--- src/rtl/cause_collector_if.sv ---
// cause_collector_if
//   Bundles every signal exchanged between the cause collector and its
//   neighbours (external request lines, internal exception events, the
//   interrupt-stage acknowledge path and the interval timer control).
//   clk and rst remain plain ports on the module that uses this bundle.
//
//   Parameter
//     TIMER_W  width of the interval timer counter / reload value
//
//   Signals
//     ext_irq[14:0]     asynchronous external request lines
//     ev_valid          internal event strobe qualifier
//     ev_ill .. ev_ovf  one-shot internal exception events
//     jisr              interrupt taken this cycle
//     mca[22:0]         masked cause vector fed back for acknowledge
//     tmr_wr, tmr_val   timer reload/counter load
//     tmr_en            timer count enable
//     ca[22:0]          registered cause vector
//     tmr_cnt           current timer count
//
//   Modports
//     master  side that drives the requests and consumes the cause vector
//     slave   the cause collector itself
interface cause_collector_if #(
  parameter int TIMER_W = 32
);
  logic [14:0]        ext_irq;
  logic               ev_valid;
  logic               ev_ill;
  logic               ev_mal;
  logic               ev_pff;
  logic               ev_pfls;
  logic               ev_sysc;
  logic               ev_ovf;
  logic               jisr;
  logic [22:0]        mca;
  logic               tmr_wr;
  logic [TIMER_W-1:0] tmr_val;
  logic               tmr_en;
  logic [22:0]        ca;
  logic [TIMER_W-1:0] tmr_cnt;

  modport master (
    output ext_irq, ev_valid, ev_ill, ev_mal, ev_pff, ev_pfls, ev_sysc, ev_ovf,
    output jisr, mca, tmr_wr, tmr_val, tmr_en,
    input  ca, tmr_cnt
  );

  modport slave (
    input  ext_irq, ev_valid, ev_ill, ev_mal, ev_pff, ev_pfls, ev_sysc, ev_ovf,
    input  jisr, mca, tmr_wr, tmr_val, tmr_en,
    output ca, tmr_cnt
  );
endinterface

--- src/rtl/cause_collector.sv ---
// cause_collector
//   Gathers every interrupt source into the 23-bit cause vector ca:
//     ca[0]      reset cause, sticky until acknowledged
//     ca[6:1]    ill, mal, pff, pfls, sysc, ovf -- one-cycle copies of the
//                qualified internal events, never sticky
//     ca[7]      interval timer expiry, sticky until acknowledged
//     ca[22:8]   rising edges of the synchronised external lines, sticky
//   A sticky bit is acknowledged by jisr together with the matching mca bit;
//   a new set in the same cycle as its acknowledge keeps the bit high.
//
//   Parameters
//     TIMER_W      timer counter / reload width
//     SYNC_STAGES  synchroniser depth for the external lines (>= 2)
//
//   Ports
//     clk  system clock, rising edge
//     rst  asynchronous active-low reset
//     bus  cause_collector_if.slave (requests in, ca / tmr_cnt out)
//
//   Build option
//     CAUSE_TIMER_EN  defined: interval timer and reload register are built.
//                     undefined: ca[7] and tmr_cnt are tied to 0 and the
//                     timer controls are ignored.
module cause_collector #(
  parameter int TIMER_W     = 32,
  parameter int SYNC_STAGES = 2
) (
  input  logic            clk,
  input  logic            rst,
  cause_collector_if.slave bus
);

  localparam int N_EXT = 15;

  logic [SYNC_STAGES-1:0][N_EXT-1:0] sync_q;
  logic [N_EXT-1:0]                  ext_s;
  logic [N_EXT-1:0]                  ext_prev_q;
  logic [N_EXT-1:0]                  ext_rise;
  logic [22:0]                       ack;
  logic [22:0]                       ca_q;
  logic [22:0]                       ca_d;
  logic                              tmr_ca_d;
  logic                              unused_ack;

  // Acknowledge mask: only meaningful in the cycle an interrupt is taken.
  assign ack = {23{bus.jisr}} & bus.mca;

  // Internal causes are reloaded every cycle, so their ack bits are unused.
  assign unused_ack = ^ack[6:1];

  // ---- synchroniser + edge detector ----------------------------------------
  always_ff @(posedge clk or negedge rst) begin
    if (!rst) begin
      sync_q     <= '0;
      ext_prev_q <= '0;
    end else begin
      sync_q[0] <= bus.ext_irq;
      for (int i = 1; i < SYNC_STAGES; i++) begin
        sync_q[i] <= sync_q[i-1];
      end
      ext_prev_q <= ext_s;
    end
  end

  assign ext_s    = sync_q[SYNC_STAGES-1];
  // A held level produces a single event: only the 0->1 step is reported.
  assign ext_rise = ext_s & ~ext_prev_q;

`ifdef CAUSE_TIMER_EN
  logic [TIMER_W-1:0] cnt_q;
  logic [TIMER_W-1:0] reload_q;
  logic               expire;

  // Expiry is the 1->0 step of an enabled count; a write in the same cycle
  // takes priority and suppresses it.
  assign expire = !bus.tmr_wr && bus.tmr_en && (cnt_q == TIMER_W'(1));

  // ---- interval timer ------------------------------------------------------
  always_ff @(posedge clk or negedge rst) begin
    if (!rst) begin
      cnt_q    <= '0;
      reload_q <= '0;
    end else if (bus.tmr_wr) begin
      cnt_q    <= bus.tmr_val;
      reload_q <= bus.tmr_val;
    end else if (bus.tmr_en && (cnt_q != '0)) begin
      cnt_q <= cnt_q - TIMER_W'(1);
    end else if ((cnt_q == '0) && (reload_q != '0)) begin
      // A zero count with a nonzero reload only occurs the cycle after an
      // expiry, giving a period of reload+1 cycles. A zero reload parks the
      // counter at 0 with no further expiries.
      cnt_q <= reload_q;
    end
  end

  assign tmr_ca_d    = expire | (ca_q[7] & ~ack[7]);
  assign bus.tmr_cnt = cnt_q;
`else
  logic unused_tmr;

  assign unused_tmr  = ^{bus.tmr_wr, bus.tmr_val, bus.tmr_en, ack[7]};
  assign tmr_ca_d    = 1'b0;
  assign bus.tmr_cnt = '0;
`endif

  // ---- cause vector next state ---------------------------------------------
  always_comb begin
    ca_d       = '0;
    ca_d[0]    = ca_q[0] & ~ack[0];
    ca_d[6:1]  = {6{bus.ev_valid}} &
                 {bus.ev_ovf, bus.ev_sysc, bus.ev_pfls,
                  bus.ev_pff, bus.ev_mal, bus.ev_ill};
    ca_d[7]    = tmr_ca_d;
    // Set is ORed after the clear so a same-cycle set wins over the ack.
    ca_d[22:8] = ext_rise | (ca_q[22:8] & ~ack[22:8]);
  end

  // ---- cause register ------------------------------------------------------
  always_ff @(posedge clk or negedge rst) begin
    if (!rst) begin
      ca_q <= 23'h000001;
    end else begin
      ca_q <= ca_d;
    end
  end

  assign bus.ca = ca_q;

endmodule

--- src/flat_wrapper.sv ---
// flat-port wrapper written by rule: the top's interface ports become plain ports
module cause_collector_flat 
#(
  parameter int TIMER_W     = 32,
  parameter int SYNC_STAGES = 2
)
  (clk, rst, bus_ext_irq, bus_ev_valid, bus_ev_ill, bus_ev_mal, bus_ev_pff, bus_ev_pfls, bus_ev_sysc, bus_ev_ovf, bus_jisr, bus_mca, bus_tmr_wr, bus_tmr_val, bus_tmr_en, bus_ca, bus_tmr_cnt);
  cause_collector_if #(.TIMER_W(TIMER_W)) bus_i ();
  input  logic clk;
  input  logic rst;
  input wire logic [$bits(bus_i.ext_irq)-1:0] bus_ext_irq;
  input wire logic [$bits(bus_i.ev_valid)-1:0] bus_ev_valid;
  input wire logic [$bits(bus_i.ev_ill)-1:0] bus_ev_ill;
  input wire logic [$bits(bus_i.ev_mal)-1:0] bus_ev_mal;
  input wire logic [$bits(bus_i.ev_pff)-1:0] bus_ev_pff;
  input wire logic [$bits(bus_i.ev_pfls)-1:0] bus_ev_pfls;
  input wire logic [$bits(bus_i.ev_sysc)-1:0] bus_ev_sysc;
  input wire logic [$bits(bus_i.ev_ovf)-1:0] bus_ev_ovf;
  input wire logic [$bits(bus_i.jisr)-1:0] bus_jisr;
  input wire logic [$bits(bus_i.mca)-1:0] bus_mca;
  input wire logic [$bits(bus_i.tmr_wr)-1:0] bus_tmr_wr;
  input wire logic [$bits(bus_i.tmr_val)-1:0] bus_tmr_val;
  input wire logic [$bits(bus_i.tmr_en)-1:0] bus_tmr_en;
  output wire logic [$bits(bus_i.ca)-1:0] bus_ca;
  output wire logic [$bits(bus_i.tmr_cnt)-1:0] bus_tmr_cnt;
  assign bus_i.ext_irq = bus_ext_irq;
  assign bus_i.ev_valid = bus_ev_valid;
  assign bus_i.ev_ill = bus_ev_ill;
  assign bus_i.ev_mal = bus_ev_mal;
  assign bus_i.ev_pff = bus_ev_pff;
  assign bus_i.ev_pfls = bus_ev_pfls;
  assign bus_i.ev_sysc = bus_ev_sysc;
  assign bus_i.ev_ovf = bus_ev_ovf;
  assign bus_i.jisr = bus_jisr;
  assign bus_i.mca = bus_mca;
  assign bus_i.tmr_wr = bus_tmr_wr;
  assign bus_i.tmr_val = bus_tmr_val;
  assign bus_i.tmr_en = bus_tmr_en;
  assign bus_ca = bus_i.ca;
  assign bus_tmr_cnt = bus_i.tmr_cnt;
  cause_collector #(.TIMER_W(TIMER_W), .SYNC_STAGES(SYNC_STAGES)) u_core (.clk(clk), .rst(rst), .bus(bus_i));
endmodule
--- config.mk ---
export PLATFORM = asap7
export DESIGN_NAME = cause_collector_flat
export DESIGN_NICKNAME = d
export VERILOG_FILES = /design/src/rtl/cause_collector_if.sv /design/src/rtl/cause_collector.sv /design/src/flat_wrapper.sv
export SDC_FILE = /design/constraint.sdc
export NUM_CORES = 1
export LEC_CHECK = 0
export BUFFER_PORTS_ARGS = -buffer_cell BUFx2_ASAP7_75t_R
export CORE_MARGIN = 1
export CORE_UTILIZATION = 42
export CORNER = TC
export CTS_CLUSTER_DIAMETER = 40
export DETAILED_ROUTE_END_ITERATION = 8
export PLACE_DENSITY_LB_ADDON = 0.3
export SLEW_MARGIN = 10
export SYNTH_ARGS = -nofsm -noshare
export SYNTH_HDL_FRONTEND = slang
export SYNTH_SLANG_ARGS = --single-unit
--- constraint.sdc ---
# times in ps, capacitances in fF
create_clock -name clk -period 210 [get_ports clk]
set_input_delay 42 -clock clk [delete_from_list [all_inputs] [get_ports clk]]
set_output_delay 42 -clock clk [all_outputs]
set_load 10 [all_outputs]
# [Yosys cells after proc, flatten, opt, wreduce, memory -nomap -nowiden]
# Cells that the tools add are included.
[totals] reg_bits=67 inputBits=82 word_cells=13 out_inout_bits=55
[classes] bitwise_logic=9
[ops] op="$and 15x15->15" count=2
[ops] op="$not 15->15" count=2
[ops] op="$and 23x23->23" count=1
[ops] op="$or 15x15->15" count=1
[ops] op="$and 6x6->6" count=1
[ops] op="$and 1x1->1" count=1
[ops] op="$not 1->1" count=1

# [Logic depth before layout (Yosys ltp)]
# Gate-level depths: netlist of the first run.
[depth] depth_word=4 mapped_depth=4 mapped_depth_nobuf=2

# [Worst setup path after synthesis of the first run]
# No wires, ideal clock.
[synth_path] path_type="reg2out" from="register u_core.ca_q[0] (netlist: u_core.bus.ca[0])" to="output bus_ca[0]" setup_slack_ps=56.8 n_path_buf=0 arrival_ps=111.2 required_ps=168.0 stages_incl_launch_ff=2 path_cell_list="DFFASRHQNx1 INVx1"
[synth_lines] item="start: declaration" line_no="cause_collector.sv:40" rtl="logic [22:0] ca_q;"
[synth_lines] item="start signal: assignment" line_no="cause_collector.sv:121" rtl="ca_q <= 23'h000001;"
[synth_lines] item="start signal: assignment" line_no="cause_collector.sv:123" rtl="ca_q <= ca_d;"
[synth_lines] item="end: declaration" line_no="flat_wrapper.sv:24" rtl="output wire logic [$bits(bus_i.ca)-1:0] bus_ca;"
# No word-level cell between the ends.

# [Worst setup path in the final report of the first run]
[layout_path] from="register u_core.ca_q[11] (netlist: u_core.bus.ca[11])" to="output bus_ca[11]"
# No word-level cell between the ends.

==> results_dict.tcl, run 1 <==
set metrics [dict create \
    post_detailed_route_via_to_cell_ratio 4.56 \
    final_skew_ps 5.98 \
    insertion_delay_ps 62 \
    wire_per_inst_um 1.21 \
    place.detailed.hpwl_um 375 \
    max_clock_freq_mhz 4680 \
    finalHoldViolCount 0 \
    critical_path.max_stage_delay_ps 67 \
    floorplan.rows 33 \
    first_iter_violations 63 \
    timing.final.crit_share 1.02 \
    power-per-cell-area_nw_per_um2 15500 \
    finalWeightedCongestion 0.506 \
    nFillCells 430 \
    total_power_mw 0.811 \
    timing.final.setup_violations 16 \
    finish.net_count 495 \
    max_slew_margin 0.680 \
    most-common-layout-cells "109 x BUFx2_ASAP7_75t_R, 67 x DFFASRHQNx1_ASAP7_75t_R, 67 x TIEHIx1_ASAP7_75t_R" \
    critical_path.startpoint_type "register" \
    num_antenna_cells 0 \
    failed_checks "negative setup slack" \
    floorplan.core_area_sq_um 80.4 \
    tritoncts_clock_tree "done" \
    die_h_um 11.1 \
    tns_ps -36.5 \
    pre_cts_ws_ps 49.5 \
    end_kind "output port" \
    unrepaired_setup_endpoints_after_global_routing "yes" \
    worst_setup_path_startpoint "u_core.bus.ca[11]" \
    slowest_stage "DFFASRHQNx1_ASAP7_75t_R" \
    average_instance_area_after_synthesis_sq_um 0.179 \
    post_detailed_route_count_of_antenna_violating_nets 0 \
    htreeDepth 3 \
    first_pass_iters 2 \
    clk_pin_slew_ps 31 \
    maxCapViolations 0 \
    ir_drop_uv 3620 \
    floorplan.initialDensity 0.430 \
    setup_ws_ps -3.82 \
    drc 0 \
    layout_commonest_cell "BUFx2_ASAP7_75t_R" \
    gr-usage-all-layers 0.0636 \
    final.min_clock_period_ps 214 \
    dpl_cell_area_sq_um 42.6 \
    synth.yosys.warnings 1 \
    postSynthCellCount 193 \
    final_layout_size_suffix_gt1_frac 0.422 \
    clk_path_buf_depth 2 \
    worst-slew-pin-transition_ps 102 \
    crit-reg2reg-launch "u_core.bus.ca[21]" \
    post_layout_instance_count_excluding_filler_cells 483 \
    vias 2201 \
    die_w_um 11.1 \
    io-pin-count 137 \
    routed_wl_um 586 \
    cts.root.buffer_cell "BUFx2_ASAP7_75t_R" \
    syn-cell-area_sq_um 34.5 \
    netlist-cell-type-count 10 \
    first_global_vias 2326 \
    wp_data_required_ps 168 \
    total_leakage_power_nw 33.2 \
    cts_inserted_buffers 9 \
    hold_path.class "input port to register" \
    crit_fanout 2 \
    worst_path_arrival_ps 172 \
    timing.hold.worst.start "bus_ext_irq[1]" \
    fin_worst_hold_slack_ps 8.83 \
    ys_seq_area_frac 0.736 \
    area.growth.synth_to_final_pct 51.2 \
    cts_sinks 67 \
    grt_first_pass_wirelength_um 965 \
    final_core_utilization 0.650 \
    final_cell_area_sq_um 52.2 \
    status "complete, but fails checks" \
    die_area_sq_um 122 \
    synth.ff_latch_count 67 \
    grt_max_degree 43 \
    final_max_slew_viol_count 0 \
    dpl.cell_count 386 \
    grt.overflow.total 0 \
    path_cells "INVx1 > BUFx6f" \
    io_buffer_count 62 \
    setup.worst_path.class "register to output port" \
]
[repair_timing]
| item | 4_1_cts | 5_1_grt |
|---|---|---|
| endpoints found under the setup margin | 22 | 22 |
| setup buffers | 16 | 6 |
| endpoints found under the hold margin | 76 | 11 |
| hold buffers | 49 | 11 |
| gates resized for setup | 55 | 11 |
[path summary, 6_finish.rpt]
| check | to | slack [ps] | depth (start not counted) |
|---|---|---|---|
| max | bus_ca[11] | -4 | 2 |
| min | u_core.sync_q[1] | 9 | 3 |
| max reg2reg | u_core.bus.ca[21] | 58 | 4 |
| min reg2reg | u_core.ext_s[14] | 39 | 1 |
| max in group asynchronous | u_core.bus.ca[0] | 157 | 3 |
| min in group asynchronous | u_core.bus.ca[15] | 9 | 3 |
[cells by family (layout without fill, tap and decap cells)]
group                  after synthesis  count (layout)  synth area share
AOI/OAI and AO/OA                   31              31            0.0959
DFF                                 67              67             0.736
and+or+nand+nor                      6               6            0.0152
other                                2             100           0.00253
buffers and inverters               87             213             0.151
[flip-flops by register name, indices dropped and copies added (netlist names)]
register	count
u_core.ext_prev_q	15
u_core.sync_q	15
u_core.bus.ca	22
u_core.ext_s	15
[cell type report]
class,instances,area [sq um],share of cell area
inverter,52,2.27,0.0436
clock buffer,15,1.74,0.0332
timing repair buffer,146,12.7,0.242
tie,100,4.37,0.0838
sequential,67,25.4,0.487
multi-input combinational,37,3.83,0.0735
tap,66,1.92,0.0369
[critical path: cells and delay by family, from the launching register on]
| kind | cells | cell delay, ps |
|---|---|---|
| buffers and inverters | 2 | 41 |
| DFF | 1 | 67 |
[layer usage]
metal,share of wire,routed length [um],global-route usage
M2,0.28,165,0.0979
M3,0.52,304,0.129
M4,0.090,53,0.0325
M5,0.11,63,0.0570
M6,0,0,0
M7,0,0,0
[synthesized netlist by cell type, drive strengths merged]
cell type | n | area [sq um]
DFFASRHQN | 67 | 25.4
INV | 52 | 2.27
TIELO | 1 | 0.0437
BUF | 35 | 2.93
AOI21 | 16 | 1.87
AO21 | 15 | 1.44
AND2 | 6 | 0.525
TIEHI | 1 | 0.0437
[power by group]
group	switching [mW]	internal, mW
logic	0.135	0.0825
registers	0.00984	0.322
clock network	0.120	0.142
(Power assumes the default switching activity.)
==> run 2, diff against run 1 <==
--- a/config.mk
+++ b/config.mk
@@ -5,14 +5,13 @@
 export SDC_FILE = /design/constraint.sdc
 export NUM_CORES = 1
 export LEC_CHECK = 0
-export BUFFER_PORTS_ARGS = -buffer_cell BUFx2_ASAP7_75t_R
 export CORE_MARGIN = 1
 export CORE_UTILIZATION = 42
 export CORNER = TC
 export CTS_CLUSTER_DIAMETER = 40
 export DETAILED_ROUTE_END_ITERATION = 8
+export DONT_BUFFER_PORTS = 1
 export PLACE_DENSITY_LB_ADDON = 0.3
-export SLEW_MARGIN = 10
 export SYNTH_ARGS = -nofsm -noshare
 export SYNTH_HDL_FRONTEND = slang
 export SYNTH_SLANG_ARGS = --single-unit
==> run 2 against run 1 <==
Compared with the run above: the run still ends with negative setup slack unresolved; register-to-register slack lost 25 ps; utilization shrank 3.2 points; hold slack lost 2.8 ps; clock skew is essentially flat; critical endpoint is now bus_ca[17].
==> results_dict.tcl, run 2 (synthesis gave the netlist of run 1 again) <==
set metrics [dict create \
    final_layout_size_suffix_gt1_frac 0.454 \
    power-per-cell-area_nw_per_um2 15300 \
    portion_of_total_power_attributed_to_the_clock_network 0.302 \
    crit-reg2reg-launch "u_core.bus.ca[12]" \
    finish.net_count 478 \
    wp_data_required_ps 168 \
    nFillCells 409 \
    status "complete, but fails checks" \
    regArea_sq_um 25.4 \
    first_global_vias 2241 \
    path_cells "INVx3" \
    grt.overflow.total 0 \
    htreeDepth 3 \
    ir_drop_uv 3360 \
    p_seq_frac 0.443 \
    power.combinational.fraction 0.255 \
    failed_checks "negative setup slack" \
    p_switching_mw 0.284 \
    setup.worst_path.class "register to output port" \
    timing.final.crit_share 1.00 \
    routed_wl_um 596 \
    insertion_delay_ps 63 \
    gr-usage-m2 0.0970 \
    global_route_track_usage_on_m4 0.0348 \
    internal-power_mw 0.476 \
    power.switching_fraction 0.374 \
    dr_wl_m3_um 315 \
    multi_input_comb_area_sq_um 3.83 \
    die_area_sq_um 122 \
    clk_path_buf_depth 2 \
    unrepaired_setup_endpoints_after_global_routing "yes" \
    most-common-layout-cells "120 x BUFx2_ASAP7_75t_R, 67 x DFFASRHQNx1_ASAP7_75t_R, 67 x TIEHIx1_ASAP7_75t_R" \
    post_detailed_route_via_to_cell_ratio 4.61 \
    worst-slew-pin-transition_ps 83.1 \
    clk_pin_slew_ps 33 \
    gr-usage-all-layers 0.0630 \
    hold_path.class "input port to register" \
    total_leakage_power_nw 29.2 \
    end_kind "output port" \
    critical-path-top-delay-family "flip-flops" \
    io-pin-count 137 \
    slowest_stage "DFFASRHQNx1_ASAP7_75t_R" \
    io_buffer_count 0 \
    layout_commonest_cell "BUFx2_ASAP7_75t_R" \
    hold_depth 3 \
    final_skew_ps 5.95 \
    die_h_um 11.1 \
    tritoncts_clock_tree "done" \
    min_delay_worst_endpoint "u_core.bus.ca[19]" \
    total_power_mw 0.759 \
    critical_path.reg2reg.endpoint "u_core.bus.ca[12]" \
    crit_fanout 2 \
    final.min_clock_period_ps 211 \
    cts_inserted_buffers 9 \
    setup_ws_ps -0.827 \
    worst_path_arrival_ps 169 \
    route.m4.wl_um 58 \
    finalWeightedCongestion 0.508 \
    timing.reg2reg.setup_slack_ps 33 \
    floorplan.rows 33 \
    area.growth.synth_to_final_pct 43.8 \
    largest_reg_flops 22 \
    max_slew_margin 0.740 \
    num_antenna_cells 0 \
    post_detailed_route_count_of_antenna_violating_nets 0 \
    wire_per_inst_um 1.28 \
    finalHoldViolCount 0 \
    timing.final.setup_violations 7 \
    timing.hold.worst.start "bus_jisr" \
    grt_max_degree 60 \
    place.detailed.hpwl_um 347 \
    floorplan.initialDensity 0.430 \
    final_max_slew_viol_count 0 \
    cts_sinks 67 \
    floorplan.core_area_sq_um 80.4 \
    top_usage_layer "M3" \
    maxCapViolations 0 \
    r2r_cells 5 \
    first_iter_violations 62 \
    grt_util_m3 0.137 \
    grt_first_pass_wirelength_um 957 \
    fin_worst_hold_slack_ps 6.07 \
    max_clock_freq_mhz 4740 \
    cts.root.buffer_cell "BUFx2_ASAP7_75t_R" \
    vias 2155 \
    routedLengthm2_um 175 \
    cp.buffers_inverters 1 \
    critical_path.max_stage_delay_ps 76 \
    die_w_um 11.1 \
    drc 0 \
    critical_path.startpoint_type "register" \
    first_pass_iters 3 \
]
[run 2: cell types whose count changed in the layout (fill, tap and decap cells not counted)]
cell                change
INVx5_ASAP7_75t_R       +2
BUFx2_ASAP7_75t_R      +11
BUFx8_ASAP7_75t_R       -3
INVx3_ASAP7_75t_R      +25
BUFx3_ASAP7_75t_R       -6
BUFx6f_ASAP7_75t_R     -23
INVx1_ASAP7_75t_R      -22
[run 2: metrics by stage]
step	cells	setup WS [ps]	cell area, sq um	TNS (ps)	utilization
after floorplan	291	56.8	38.8	0	-
after global placement	322	49.0	37.8	0	0.471
after detailed placement	322	48.2	37.8	0	0.471
after CTS	452	-8.49	48.4	-39.6	0.603
after global routing	467	-12.3	49.7	-169	0.618
final	467	-0.827	49.7	-2.11	0.618
[run 2: per-layer routing]
layer / part of all wire / up-vias
M6: 0 / 0
M5: 0.077 / 0
M4: 0.097 / 68
M1: - / 830
M2: 0.29 / 1127
M7: 0 / -
M3: 0.53 / 130
[run 2: timing repair]
action | 4_1_cts | 5_1_grt
pin swaps | 0 | 0
setup buffers | 13 | 4
hold endpoints to repair | 104 | 18
endpoints found under the setup margin | 22 | 22
hold buffers | 101 | 11
[run 2: worst max path at each step]
stage / cells after the start / to / startpoint
2_1_floorplan: 1 / bus_ca[0] / u_core.bus.ca[0]
3_3_place_gp: 1 / bus_ca[17] / u_core.bus.ca[17]
3_5_place_dp: 1 / bus_ca[17] / u_core.bus.ca[17]
4_1_cts: 1 / bus_ca[17] / u_core.bus.ca[17]
5_1_grt: 1 / bus_ca[0] / u_core.bus.ca[0]
6_report: 1 / bus_ca[17] / u_core.bus.ca[17]
[run 2: power by group through the flow]
stage	logic, mW	clock network, mW	registers, mW
4_1_cts	0.183	0.235	0.336
5_1_grt	0.202	0.245	0.338
6_report	0.194	0.229	0.337
3_5_place_dp	0.120	0	0.343
2_1_floorplan	0.133	0	0.342
3_3_place_gp	0.119	0	0.343
[run 2: layout make-up]
class	count	share of cell area
clock inverters	5	0.00851
repair buffers	129	0.196
clock buffers	11	0.0208
inverters	52	0.0587
well taps	66	0.0388
flip-flops and latches	67	0.511
multi-input cells	37	0.0772
tie cells	100	0.0881
